File: config.mk
export PLATFORM = ihp-sg13g2
export DESIGN_NAME = mips_muldiv_flat
export DESIGN_NICKNAME = d
export VERILOG_FILES = /design/src/rtl/mips_muldiv_pkg.sv /design/src/rtl/mips_muldiv_if.sv /design/src/rtl/mips_muldiv_iter.sv /design/src/rtl/mips_muldiv.sv /design/src/flat_wrapper.sv
export SDC_FILE = /design/constraint.sdc
export NUM_CORES = 1
export LEC_CHECK = 0
export ABC_AREA = 1
export ABC_CLOCK_PERIOD_IN_PS = 7910
export BUFFER_PORTS_ARGS = -buffer_cell sg13g2_buf_2
export CORE_MARGIN = 24
export CORE_UTILIZATION = 32
export CTS_BUF_LIST = sg13g2_buf_4
export DETAILED_ROUTE_END_ITERATION = 7
export SLEW_MARGIN = 20
export SYNTH_ARGS = -nofsm -noshare
export SYNTH_HDL_FRONTEND = slang
export SYNTH_SLANG_ARGS = --single-unit
File: constraint.sdc
create_clock -name clk -period 7.91 [get_ports clk]
set_input_delay 1.582 -clock clk [delete_from_list [all_inputs] [get_ports clk]]
set_output_delay 1.582 -clock clk [all_outputs]
set_load 0.1 [all_outputs]
File: src/rtl/mips_muldiv_pkg.sv
// Shared types for the MIPS multiply/divide unit: operation codes, FSM states
// and the fixed quotient returned on divide-by-zero.
package muldiv_pkg;

   typedef enum logic [2:0] {
      OP_NONE  = 3'd0,
      OP_MULT  = 3'd1,
      OP_MULTU = 3'd2,
      OP_DIV   = 3'd3,
      OP_DIVU  = 3'd4,
      OP_MTHI  = 3'd5,
      OP_MTLO  = 3'd6,
      OP_RSVD  = 3'd7
   } muldiv_op_t;

   typedef enum logic [1:0] {
      IDLE = 2'd0,
      RUN  = 2'd1,
      FIX  = 2'd2
   } state_t;

   localparam logic [31:0] DIV0_QUOTIENT = 32'hFFFF_FFFF;

endpackage

File: src/rtl/mips_muldiv_if.sv
// Request/result bundle between the execute stage and the multiply/divide unit.
// The pipeline side is the master; the unit is the slave.
interface mips_muldiv_if #(
   parameter int WIDTH = 32
);
   import muldiv_pkg::*;

   logic             op_valid;
   muldiv_op_t       op;
   logic [WIDTH-1:0] a;
   logic [WIDTH-1:0] b;
   logic             op_ready;
   logic             busy;
   logic [WIDTH-1:0] hi;
   logic [WIDTH-1:0] lo;

   modport master (
      output op_valid, op, a, b,
      input  op_ready, busy, hi, lo
   );

   modport slave (
      input  op_valid, op, a, b,
      output op_ready, busy, hi, lo
   );

endinterface

File: src/rtl/mips_muldiv_iter.sv
// One iteration of the unsigned datapath on {acc, opnd}: a right-shifting
// shift-add for multiply, or a left-shifting restoring subtract for divide.
module muldiv_iter #(
   parameter int WIDTH = 32
) (
   input  logic             div_mode,
   input  logic [WIDTH-1:0] acc_i,
   input  logic [WIDTH-1:0] opnd_i,
   input  logic [WIDTH-1:0] m_i,
   output logic [WIDTH-1:0] acc_o,
   output logic [WIDTH-1:0] opnd_o
);

   logic [WIDTH:0]   sum;
   logic [WIDTH:0]   rem_sh;
   logic [WIDTH-1:0] diff;
   logic             ge;

   always_comb begin
      sum    = {1'b0, acc_i} + (opnd_i[0] ? {1'b0, m_i} : {(WIDTH+1){1'b0}});
      rem_sh = {acc_i, opnd_i[WIDTH-1]};
      ge     = (rem_sh >= {1'b0, m_i});
      // remainder stays below the divisor, so the true difference fits one word
      diff   = rem_sh[WIDTH-1:0] - m_i;

      acc_o  = acc_i;
      opnd_o = opnd_i;
      if (div_mode) begin
         acc_o  = ge ? diff : rem_sh[WIDTH-1:0];
         opnd_o = {opnd_i[WIDTH-2:0], ge};
      end else begin
         acc_o  = sum[WIDTH:1];
         opnd_o = {sum[0], opnd_i[WIDTH-1:1]};
      end
   end

endmodule

File: src/rtl/mips_muldiv.sv
// Iterative MIPS multiply/divide unit owning HI/LO. Signed operations run on
// magnitudes and are sign-corrected in a single FIX cycle.
module mips_muldiv
   import muldiv_pkg::*;
#(
   parameter int WIDTH    = 32,
   parameter int CNT_BITS = 5
) (
   input logic          clk,
   input logic          reset,
   mips_muldiv_if.slave bus
);

   state_t                state_q, state_d;
   logic [CNT_BITS-1:0]   cnt_q, cnt_d;
   logic [WIDTH-1:0]      hi_q, hi_d;
   logic [WIDTH-1:0]      lo_q, lo_d;
   logic [WIDTH-1:0]      acc_q, acc_d;
   logic [WIDTH-1:0]      opnd_q, opnd_d;
   logic [WIDTH-1:0]      m_q, m_d;
   logic [WIDTH-1:0]      raw_a_q, raw_a_d;
   logic                  div_q, div_d;
   logic                  neg_q, neg_d;
   logic                  sa_q, sa_d;
   logic                  div0_q, div0_d;

   logic [WIDTH-1:0]      iter_acc;
   logic [WIDTH-1:0]      iter_opnd;
   logic                  is_signed;
   logic                  sign_a;
   logic                  sign_b;
   logic [2*WIDTH-1:0]    prod;

   muldiv_iter #(.WIDTH(WIDTH)) u_iter (
      .div_mode (div_q),
      .acc_i    (acc_q),
      .opnd_i   (opnd_q),
      .m_i      (m_q),
      .acc_o    (iter_acc),
      .opnd_o   (iter_opnd)
   );

   always_comb begin
      state_d   = state_q;
      cnt_d     = cnt_q;
      hi_d      = hi_q;
      lo_d      = lo_q;
      acc_d     = acc_q;
      opnd_d    = opnd_q;
      m_d       = m_q;
      raw_a_d   = raw_a_q;
      div_d     = div_q;
      neg_d     = neg_q;
      sa_d      = sa_q;
      div0_d    = div0_q;
      is_signed = (bus.op == OP_MULT) || (bus.op == OP_DIV);
      sign_a    = is_signed && bus.a[WIDTH-1];
      sign_b    = is_signed && bus.b[WIDTH-1];
      prod      = {acc_q, opnd_q};

      case (state_q)
         IDLE: begin
            if (bus.op_valid) begin
               case (bus.op)
                  OP_MTHI: hi_d = bus.a;
                  OP_MTLO: lo_d = bus.a;
                  OP_MULT, OP_MULTU, OP_DIV, OP_DIVU: begin
                     state_d = RUN;
                     cnt_d   = '0;
                     acc_d   = '0;
                     opnd_d  = sign_a ? -bus.a : bus.a;
                     m_d     = sign_b ? -bus.b : bus.b;
                     raw_a_d = bus.a;
                     div_d   = (bus.op == OP_DIV) || (bus.op == OP_DIVU);
                     neg_d   = sign_a ^ sign_b;
                     sa_d    = sign_a;
                     div0_d  = ((bus.op == OP_DIV) || (bus.op == OP_DIVU)) && (bus.b == '0);
                  end
                  default: ;
               endcase
            end
         end
         RUN: begin
            acc_d  = iter_acc;
            opnd_d = iter_opnd;
            cnt_d  = cnt_q + 1'b1;
            if (cnt_q == CNT_BITS'(WIDTH-1))
               state_d = FIX;
         end
         FIX: begin
            state_d = IDLE;
            if (div0_q) begin
               hi_d = raw_a_q;
               lo_d = DIV0_QUOTIENT;
            end else if (div_q) begin
               // quotient sign from both operands, remainder follows the dividend
               lo_d = neg_q ? -opnd_q : opnd_q;
               hi_d = sa_q ? -acc_q : acc_q;
            end else begin
               if (neg_q)
                  prod = -{acc_q, opnd_q};
               hi_d = prod[2*WIDTH-1:WIDTH];
               lo_d = prod[WIDTH-1:0];
            end
         end
         default: state_d = IDLE;
      endcase
   end

   always_ff @(posedge clk or posedge reset) begin
      if (reset) begin
         state_q <= IDLE;
         cnt_q   <= '0;
         hi_q    <= '0;
         lo_q    <= '0;
         acc_q   <= '0;
         opnd_q  <= '0;
         m_q     <= '0;
         raw_a_q <= '0;
         div_q   <= 1'b0;
         neg_q   <= 1'b0;
         sa_q    <= 1'b0;
         div0_q  <= 1'b0;
      end else begin
         state_q <= state_d;
         cnt_q   <= cnt_d;
         hi_q    <= hi_d;
         lo_q    <= lo_d;
         acc_q   <= acc_d;
         opnd_q  <= opnd_d;
         m_q     <= m_d;
         raw_a_q <= raw_a_d;
         div_q   <= div_d;
         neg_q   <= neg_d;
         sa_q    <= sa_d;
         div0_q  <= div0_d;
      end
   end

   assign bus.busy     = (state_q != IDLE);
   assign bus.op_ready = (state_q == IDLE);
   assign bus.hi       = hi_q;
   assign bus.lo       = lo_q;

endmodule
File: src/flat_wrapper.sv
// flat-port wrapper written by rule: the top's interface ports become plain ports
module mips_muldiv_flat import muldiv_pkg::*;
#(
   parameter int WIDTH    = 32,
   parameter int CNT_BITS = 5
)
  (clk, reset, bus_op_valid, bus_op, bus_a, bus_b, bus_op_ready, bus_busy, bus_hi, bus_lo);
  mips_muldiv_if #(.WIDTH(WIDTH)) bus_i ();
  input logic clk;
  input logic reset;
  input wire logic [$bits(bus_i.op_valid)-1:0] bus_op_valid;
  input wire logic [$bits(bus_i.op)-1:0] bus_op;
  input wire logic [$bits(bus_i.a)-1:0] bus_a;
  input wire logic [$bits(bus_i.b)-1:0] bus_b;
  output wire logic [$bits(bus_i.op_ready)-1:0] bus_op_ready;
  output wire logic [$bits(bus_i.busy)-1:0] bus_busy;
  output wire logic [$bits(bus_i.hi)-1:0] bus_hi;
  output wire logic [$bits(bus_i.lo)-1:0] bus_lo;
  assign bus_i.op_valid = bus_op_valid;
  assign bus_i.op = bus_op;
  assign bus_i.a = bus_a;
  assign bus_i.b = bus_b;
  assign bus_op_ready = bus_i.op_ready;
  assign bus_busy = bus_i.busy;
  assign bus_hi = bus_i.hi;
  assign bus_lo = bus_i.lo;
  mips_muldiv #(.WIDTH(WIDTH), .CNT_BITS(CNT_BITS)) u_core (.clk(clk), .reset(reset), .bus(bus_i));
endmodule
==> metrics.csv, run 1 <==
stage,metric,value,unit
synth,Gate Count Post-Synth,2378,
cells_and_area,footprint of the multi-input gates,0.0151,mm^2
cts,Post-CTS Resized,0,
grt,pin count of the biggest net entering global routing,9,
synth,count of cell types in the netlist,31,
sta,fin crit period,4.97,ns
route,routed vias,16700,
synth,Ys Warns,1,
cells_and_area,Finished Core Util,34.9,%
worst_setup_path,"Slowest-stage cell, CP",nor3_1,
hold_path,hold path cells,2,
cts,Clock Root Buffer,buf_4,
worst_setup_path,CP required,8.19,ns
route,WL Metal3,33200,um
sta,worst slew pin tran,0.654,ns
route,WL/cell,28.3,um
hold_path,HP Class,reg2reg,
grt,Total GRT Usage,8.01,%
pwr,Power Density,203,mW/mm^2
cells_and_area,Final Instance Count excl. Fillers,2601,
place,IO Port Bufs,135,
worst_setup_path,WS Path Type,in2reg,
grt,initial antenna violation count,0,
synth,Mean Syn Cell Area,11.8,um^2
cells_and_area,Final #Nets,2648,
place,GP Congestion,0.505,
cts,maximum clock path buffer count,3,
die,Die Wd,345,um
synth,"Top FF cell, synth",dfrbpq_1,
worst_setup_path,max incr delay on CP,0.17,ns
synth,largest family of logic cells by synthesized area,simple AND/OR/NAND/NOR gates,
cts,Inserted Clock Buffers,49,
synth,Post-Syn Nets,2448,
synth,ranking of synthesized cells by area,"dfrbpq_1 (35%), nand2_1 (9.4%), o21ai_1 (7.7%)",
worst_setup_path,CP dominant cell by count,nor2_1,
job,max cap viols,0,
cts,Skew-Pair Late Insertion Delay,0.42,ns
route,Routed Metal4 length,3380,um
sta,Setup TNS,0,ns
synth,Synth area leader,dfrbpq_1,
worst_setup_path,Critical Path Fanout Max,6,
synth,Mapped Area,0.0282,mm^2
route,Metal2 wire length,37000,um
pwr,VDD IR max,4050,uV
cells_and_area,Layout area overhead,6.97,%
synth,XOR/XNOR Fraction of Synth Area,3.09,%
cts,Post-CTS Setup Bufs,0,
route,DRC,0,
pwr,static leakage power,3580,nW
cts,CTS Hold Buffers Added,0,
route,Iteration-0 DRC Markers,905,
synth,register area share after synthesis,35.3,%
worst_setup_path,CP Capture Type,register,
die,initial core utilization,32.6,%
place,post-DP HPWL,60400,um
synth,"FF+latch count, synth",203,
route,TritonRoute pass-1 iters,4,
cells_and_area,Fill cells,5883,
die,Die Footprint,0.119,mm^2
synth,top-count cell post-synth,nand2_1,
sta,pins over their fanout limit,0,
synth,synth cell count leaders,"nand2_1 (363), inv_1 (280), nor2_1 (275)",
grt,first-pass GRT wire length,112000,um
cells_and_area,fraction of layout cells with a size suffix above 1,9.38,%
cts,CTS H-tree depth,3,
grt,global route overflow,0,
synth,Yosys top cell area share,35.3,%
route,Routed WL,73600,um
place,Placed Cells incl. Taps,2527,
synth,post-synthesis simple-gate area fraction,31.0,%
sta,RSZ-0062 raised after global routing,no,
sta,fin crit share,62.9,%
sta,endpoints failing hold,0,
sta,Slew Limit Headroom,73.9,%
die,Ports,136,
sta,worst hold margin,0.300,ns
cts,CTS clock-pin slew for the worst setup and hold paths,0.05,ns
route,Routed Antenna Nets,0,
sta,fmax,0.201,GHz
sta,Slew Limit Fails,0,
synth,Compound-Gate Fraction of Synth Area,19.4,%
route,vias per cell,6.43,
worst_setup_path,Critical Path Source Type,input port,
pwr,"Power, Total",0.00613,W
sta,Finish-stage setup viols,0,
cts,CTS sink count,203,
synth,fraction of synthesized area in multiplexers,0,%
outcome,status,"complete, no violations",
die,Rows,77,
worst_setup_path,R2R depth,42,
grt,number of global-route vias before repair,16500,
worst_setup_path,critical path arrival,5.26,ns
cts,CTS tree,done,
sta,final setup skew,0.0318,ns
cells_and_area,Sequential cell area,0.00994,mm^2
die,Die Y,345,um
cells_and_area,n_diodes,0,
die,core area,0.0863,mm^2
die,# Taps,0,
## path summary, 6_finish.rpt
check	start	to	slack (ns)
worst max-delay path	bus_a[0]	u_core.opnd_q[31]	2.94
worst min-delay path	u_core.bus.hi[9]	u_core.bus.hi[9]	0.30
worst max register to register	u_core.opnd_q[0]	u_core.bus.hi[24]	3.49
worst min register to register	u_core.bus.hi[9]	u_core.bus.hi[9]	0.30
max in group asynchronous	reset	u_core.bus.lo[13]	4.94
min in group asynchronous	reset	u_core.raw_a_q[24]	1.44
## per-layer routing
metal	up-vias	track usage, %	share of wire [%]
Metal1	8379	-	-
Metal5	-	0	0.011
Metal2	7819	19.4	50
Metal4	2	0.215	4.6
Metal3	512	13.0	45
## critical path, delay by kind of cell
kind	cells	cell delay (ns)
buf+inv	12	0.81
compound gates	2	0.19
simple gates	25	2.69
## layout by cell type (no fill, tap or decap), types with 47 or more instances in the layout
cell and n:
inv_1 296, xnor2_1 47, buf_1 190, nor3_1 96
a21oi_1 234, a22oi_1 95, nor2_1 275, buf_2 135
o21ai_1 239, nand3_1 171, dfrbpq_1 203, buf_4 49
nand2_1 363
## through the flow
stage	instance area (um^2)	setup WS (ns)
after floorplan	28200	2.68
after global placement	29200	2.66
after detailed placement	29200	2.61
after CTS	30100	3.00
after global routing	30100	2.38
final	30100	2.94
## cells by family (layout without fill, tap and decap cells)
kind of cell    after synthesis  in the layout
simple gates               1067           1067
compound gates              578            578
buf+inv                     470            693
flops                       203            203
xor+xnor                     60             60
## layout make-up
| class | instances | share of cell area (%) |
|---|---|---|
| clock buffer | 49 | 2.36 |
| clock inverter | 25 | 0.542 |
| timing repair buffer | 325 | 8.64 |
| multi-input combinational | 1705 | 50.0 |
| inverter | 294 | 5.41 |
| sequential | 203 | 33.0 |
## registers in the layout, summed over array words and instances (netlist names)
name / cells
u_core.state_q: 2
u_core.cnt_q: 5
u_core.bus.lo: 32
u_core.m_q: 32
u_core.opnd_q: 32
u_core.div_q: 1
u_core.acc_q: 32
u_core.raw_a_q: 32
u_core.div0_q: 1
u_core.bus.hi: 32
u_core.neg_q: 1
u_core.sa_q: 1
## report_power, final
part           internal, W  total (W)  switching (W)
Clock             0.000241   0.000529       0.000285
Combinational     0.000999    0.00324        0.00225
Sequential         0.00208    0.00235       0.000277
Power figures use the tool's default switching activity.
==> run 2, diff against run 1 <==
--- a/config.mk
+++ b/config.mk
@@ -6,7 +6,7 @@
 export NUM_CORES = 1
 export LEC_CHECK = 0
 export ABC_AREA = 1
-export ABC_CLOCK_PERIOD_IN_PS = 7910
+export ABC_CLOCK_PERIOD_IN_PS = 4200
 export BUFFER_PORTS_ARGS = -buffer_cell sg13g2_buf_2
 export CORE_MARGIN = 24
 export CORE_UTILIZATION = 32
==> constraint.sdc (replaced) <==
create_clock -name clk -period 4.2 [get_ports clk]
set_input_delay 0.84 -clock clk [delete_from_list [all_inputs] [get_ports clk]]
set_output_delay 0.84 -clock clk [all_outputs]
set_load 0.1 [all_outputs]
==> metrics.csv, run 2 (synthesis results as in run 1) <==
stage,metric,value,unit
route,TritonRoute pass-1 iters,7,
grt,global route overflow,0,
cells_and_area,Fill cells,5856,
cells_and_area,footprint of the multi-input gates,0.0152,mm^2
sta,fin crit share,102,%
die,# Taps,0,
cts,CTS H-tree depth,3,
cells_and_area,fraction of layout cells with a size suffix above 1,11.0,%
pwr,Power Density,375,mW/mm^2
die,Die Footprint,0.119,mm^2
worst_setup_path,CP Capture Type,register,
worst_setup_path,"Slowest-stage cell, CP",dfrbpq_2,
route,DRC,0,
place,Place WS,-0.183,ns
sta,Slew Limit Fails,0,
place,Post-DP Area,0.0295,mm^2
worst_setup_path,Critical Path Source Type,register,
grt,first-pass GRT wire length,113000,um
cts,CTS sink count,203,
die,Die Y,345,um
outcome,status,finished with violations,
place,post-DP HPWL,61200,um
sta,Setup TNS,-0.0968,ns
route,Iteration-0 DRC Markers,915,
worst_setup_path,Critical Path Fanout Max,4,
hold_path,HP Class,reg2reg,
sta,endpoints failing hold,0,
cells_and_area,Layout area overhead,10.7,%
cells_and_area,Final #Nets,2757,
cells_and_area,"commonest non-fill, non-tap cell in the layout",nand2_1,
cells_and_area,n_diodes,0,
worst_setup_path,WS Path Type,reg2reg,
route,Routed WL,75200,um
route,vias per cell,6.33,
place,IO Port Bufs,135,
cts,maximum clock path buffer count,3,
sta,fin crit period,4.29,ns
route,WL/cell,27.7,um
sta,final setup skew,0.0178,ns
cts,CTS clock-pin slew for the worst setup and hold paths,0.05,ns
sta,Slew Limit Headroom,81.9,%
sta,worst hold margin,0.298,ns
cts,Clock Root Buffer,buf_4,
die,initial core utilization,32.6,%
pwr,static leakage power,3530,nW
cts,Inserted Clock Buffers,48,
outcome,failing checks,setup timing,
place,GP Congestion,0.515,
cells_and_area,most frequent cells in the layout,"nand2_1 (358), inv_1 (291), buf_1 (286)",
route,routed vias,17200,
pwr,VDD IR max,9710,uV
worst_setup_path,max incr delay on CP,0.20,ns
grt,number of global-route vias before repair,16700,
worst_setup_path,CP dominant cell by count,buf_1,
worst_setup_path,CP required,4.48,ns
die,Rows,77,
cells_and_area,Finished Core Util,36.1,%
worst_setup_path,critical path arrival,4.57,ns
grt,Total GRT Usage,8.01,%
grt,pin count of the biggest net entering global routing,9,
sta,worst slew pin tran,0.455,ns
cells_and_area,Sequential cell area,0.00995,mm^2
route,Routed Antenna Nets,0,
die,Ports,136,
die,Die Wd,345,um
cells_and_area,Final Cell Area,0.0312,mm^2
job,max cap viols,0,
die,core area,0.0863,mm^2
sta,fmax,0.233,GHz
sta,Finish-stage setup viols,2,
grt,initial antenna violation count,0,
cts,Skew-Pair Late Insertion Delay,0.40,ns
sta,pins over their fanout limit,0,
sta,RSZ-0062 raised after global routing,yes,
sta,setup ws final,-0.0891,ns
cts,CTS tree,done,
[run 2: cell types whose count changed in the layout (fill, tap and decap cells not counted), moves of 8 or more]
cell	before	now
a21oi_1	234	220
a21oi_2	1	15
buf_1	190	286
buf_2	135	144
nor2_1	275	267
nor2_2	19	27
[run 2: critical path: cells and delay by family, from the launching register on]
family,cells,cell delay [ns]
buffers and inverters,33,2.28
AND/OR/NAND/NOR,16,1.58
flip-flops,1,0.20
AO/OA/AOI/OAI,1,0.12
[run 2: final timing paths]
kind	from	to	slack [ns]	cells past startpoint
setup / recovery	u_core.opnd_q[0]	u_core.bus.lo[17]	-0.09	50
hold / removal	u_core.bus.hi[5]	u_core.bus.hi[5]	0.30	2
setup reg to reg	u_core.opnd_q[0]	u_core.bus.lo[17]	-0.09	50
hold reg to reg	u_core.bus.hi[5]	u_core.bus.hi[5]	0.30	2
max in group asynchronous	reset	u_core.m_q[5]	2.53	6
min in group asynchronous	reset	u_core.raw_a_q[19]	0.69	2
[run 2: layer usage]
metal | global-route usage, % | wire length [um]
Metal5 | 0 | 18
Metal4 | 0.186 | 4350
Metal3 | 13.2 | 34000
Metal2 | 19.2 | 36900
[run 2: cell type report]
type	instances	area share, %
Clock buffer	49	2.28
Clock inverter	25	0.530
Inverter	294	5.27
Multi-Input combinational cell	1705	48.8
Sequential cell	203	31.9
Timing Repair Buffer	435	11.1
[run 2: power by group]
part | total [W] | internal, W | switching [W]
clock network | 0.000992 | 0.000454 | 0.000534
registers | 0.00444 | 0.00391 | 0.000524
logic | 0.00626 | 0.00197 | 0.00429
total | 0.0117 | 0.00634 | 0.00535
[run 2: timing repair]
| item | 4_1_cts | 5_1_grt |
|---|---|---|
| hold buffers | 0 | 0 |
| resized for setup | 0 | 54 |
| setup buffers | 0 | 80 |
| setup endpoints to repair | 0 | 68 |
[run 2: per-stage QoR]
stage	cells	total power, W
finish	2711	0.0117
CTS	2631	0.0115
detailed placement	2557	0.0105
global route	2711	0.0125
global placement	2557	0.0104
floorplan	2378	0.00905
==> run 3, diff against run 2 <==
--- a/config.mk
+++ b/config.mk
@@ -5,7 +5,6 @@
 export SDC_FILE = /design/constraint.sdc
 export NUM_CORES = 1
 export LEC_CHECK = 0
-export ABC_AREA = 1
 export ABC_CLOCK_PERIOD_IN_PS = 4200
 export BUFFER_PORTS_ARGS = -buffer_cell sg13g2_buf_2
 export CORE_MARGIN = 24
==> metrics.csv, run 3 <==
stage,metric,value,unit
worst_setup_path,reg2reg end,u_core.acc_q[28],
synth,Gate Count Post-Synth,2334,
cts,CTS Hold Buffers Added,0,
die,# Taps,0,
route,Iteration-0 DRC Markers,974,
sta,RSZ-0062 raised after global routing,no,
grt,Total GRT Usage,7.81,%
sta,worst hold margin,0.291,ns
sta,endpoints failing hold,0,
cells_and_area,Final #Nets,2526,
cells_and_area,Finished Core Util,33.7,%
route,WL/cell,31.5,um
sta,Slew Limit Fails,0,
job,max cap viols,0,
hold_path,Hold EP,u_core.raw_a_q[13],
sta,final setup skew,0.0289,ns
synth,Mean Syn Cell Area,13.1,um^2
worst_setup_path,R2R depth,16,
synth,top-count cell post-synth,o21ai_1,
worst_setup_path,CP Capture Type,register,
cts,Post-CTS Setup Bufs,0,
cts,CTS H-tree depth,3,
sta,Slew Limit Headroom,60.0,%
grt,pin count of the biggest net entering global routing,9,
sta,Setup TNS,0,ns
pwr,static leakage power,4030,nW
cts,maximum clock path buffer count,3,
route,vias per cell,6.78,
die,Die Wd,357,um
grt,initial antenna violation count,0,
synth,Yosys top cell area share,32.5,%
grt,first-pass GRT wire length,119000,um
route,Routed Antenna Nets,0,
die,Ports,136,
synth,Ys Warns,1,
sta,fmax,0.282,GHz
grt,number of global-route vias before repair,16800,
route,routed vias,16800,
sta,fin crit period,3.55,ns
worst_setup_path,critical path arrival,3.81,ns
hold_path,hold path cells,2,
synth,register area share after synthesis,32.5,%
pwr,VDD IR max,17600,uV
worst_setup_path,Critical Path Source Type,register,
synth,synth cell count leaders,"o21ai_1 (348), nand2_1 (280), buf_1 (254)",
synth,Synth area leader,dfrbpq_1,
sta,Finish-stage setup viols,0,
worst_setup_path,CP required,4.46,ns
grt,global route overflow,0,
cts,CTS tree,done,
worst_setup_path,Critical Path Fanout Max,7,
sta,worst slew pin tran,1.00,ns
cts,Skew-Pair Late Insertion Delay,0.39,ns
die,core area,0.0946,mm^2
route,TritonRoute pass-1 iters,5,
synth,Post-Syn Nets,2404,
cells_and_area,n_diodes,0,
cells_and_area,fraction of layout cells with a size suffix above 1,9.03,%
outcome,status,"complete, no violations",
place,IO Port Bufs,135,
cts,Post-CTS Resized,0,
place,GP Congestion,0.531,
cells_and_area,Layout area overhead,4.23,%
hold_path,HP Start,u_core.raw_a_q[13],
sta,pins over their fanout limit,0,
cells_and_area,"commonest non-fill, non-tap cell in the layout",o21ai_1,
cts,CTS sink count,203,
cts,CTS clock-pin slew for the worst setup and hold paths,0.05,ns
route,DRC,0,
hold_path,HP Class,reg2reg,
worst_setup_path,reg2reg setup slack,0.65,ns
die,Die Y,357,um
worst_setup_path,reg2reg start,u_core.m_q[1],
die,Rows,81,
place,post-DP HPWL,63600,um
synth,"Top FF cell, synth",dfrbpq_1,
cts,Inserted Clock Buffers,47,
pwr,Power Density,380,mW/mm^2
worst_setup_path,WS Path Type,reg2reg,
sta,fin crit share,84.5,%
cells_and_area,most frequent cells in the layout,"o21ai_1 (348), nand2_1 (280), buf_1 (240)",
synth,ranking of synthesized cells by area,"dfrbpq_1 (33%), o21ai_1 (10%), xnor2_1 (7.0%)",
die,Die Footprint,0.128,mm^2
cts,Clock Root Buffer,buf_4,
die,initial core utilization,32.3,%
route,Routed WL,78200,um
synth,"FF+latch count, synth",203,
synth,count of cell types in the netlist,38,
synth,Mapped Area,0.0306,mm^2
## run 3: changes by cell type in the layout (fill, tap and decap cells not counted), sizes merged, moves of 29 or more
cell / change
nor2: -168
nand3: -118
o21ai: +109
nand2b: +36
xnor2: +100
xor2: +75
nand2: -96
and2: +55
a221oi: +52
inv: -215
a21oi: -104
mux2: +29
buf: -51
## run 3: kinds of logic (layout without fill, tap and decap cells)
logic type | count (synthesis) | in the layout | share of synthesized area, %
flip-flops | 203 | 203 | 32.5
buffers and inverters | 390 | 537 | 9.99
XOR/XNOR | 235 | 235 | 11.1
AND/OR/NAND/NOR | 836 | 836 | 23.8
AO/OA/AOI/OAI | 641 | 641 | 20.8
multiplexers | 29 | 29 | 1.72
## run 3: how the worst max path moves through the flow
stage	from	end	slack [ns]	cells past startpoint
6_report	u_core.m_q[1]	u_core.acc_q[28]	0.65	16
5_1_grt	u_core.opnd_q[0]	u_core.acc_q[30]	0.32	21
4_1_cts	u_core.m_q[1]	u_core.acc_q[28]	0.71	16
3_5_place_dp	bus_a[0]	u_core.opnd_q[31]	0.58	14
3_3_place_gp	bus_a[0]	u_core.opnd_q[31]	0.62	14
2_1_floorplan	bus_a[0]	u_core.opnd_q[29]	1.09	20
## run 3: power by group
group          switching (W)  internal (W)  total [W]
sequential          0.000608       0.00386    0.00447
clock               0.000544      0.000451   0.000999
combinational        0.00434       0.00230    0.00664
## run 3: routing by layer
metal   vias up  track usage [%]  routed length, um
Metal4       11            0.182               3570
Metal1     8332                -                  -
Metal2     7876             17.7              36400
Metal3      601             13.7              38200
Metal5        -                0                 65
## run 3: stage by stage
step           setup WS, ns  area (um^2)  total power (W)  instances
2_1_floorplan          1.09        30600          0.00976       2334
3_3_place_gp          0.615        31000           0.0109       2407
3_5_place_dp          0.581        31000           0.0110       2407
4_1_cts               0.707        31900           0.0121       2481
5_1_grt               0.322        31900           0.0129       2481
6_report              0.650        31900           0.0121       2481
## run 3: final cells by class
| type | count | area, um^2 |
|---|---|---|
| Clock inverter | 25 | 154 |
| Sequential cell | 203 | 9940 |
| Fill cell | 6329 | 62800 |
| Timing Repair Buffer | 384 | 3050 |
| Inverter | 79 | 435 |
| Clock buffer | 49 | 711 |
| Multi-Input combinational cell | 1741 | 17600 |
## run 3: worst max-delay path, cell delays in order, from the launching register on
cell and delay (ns):
dfrbpq_1 0.25, nand2b_2 0.15, a221oi_1 0.24, nor3_2 0.10, o21ai_1 0.24, a221oi_1 0.22, a221oi_1 0.24, or4_1 0.24
a21oi_2 0.10, a221oi_1 0.40, nor4_1 0.14, or4_1 0.26, nor3_2 0.29, buf_1 0.22, o21ai_1 0.10, xor2_1 0.12
o21ai_1 0.11
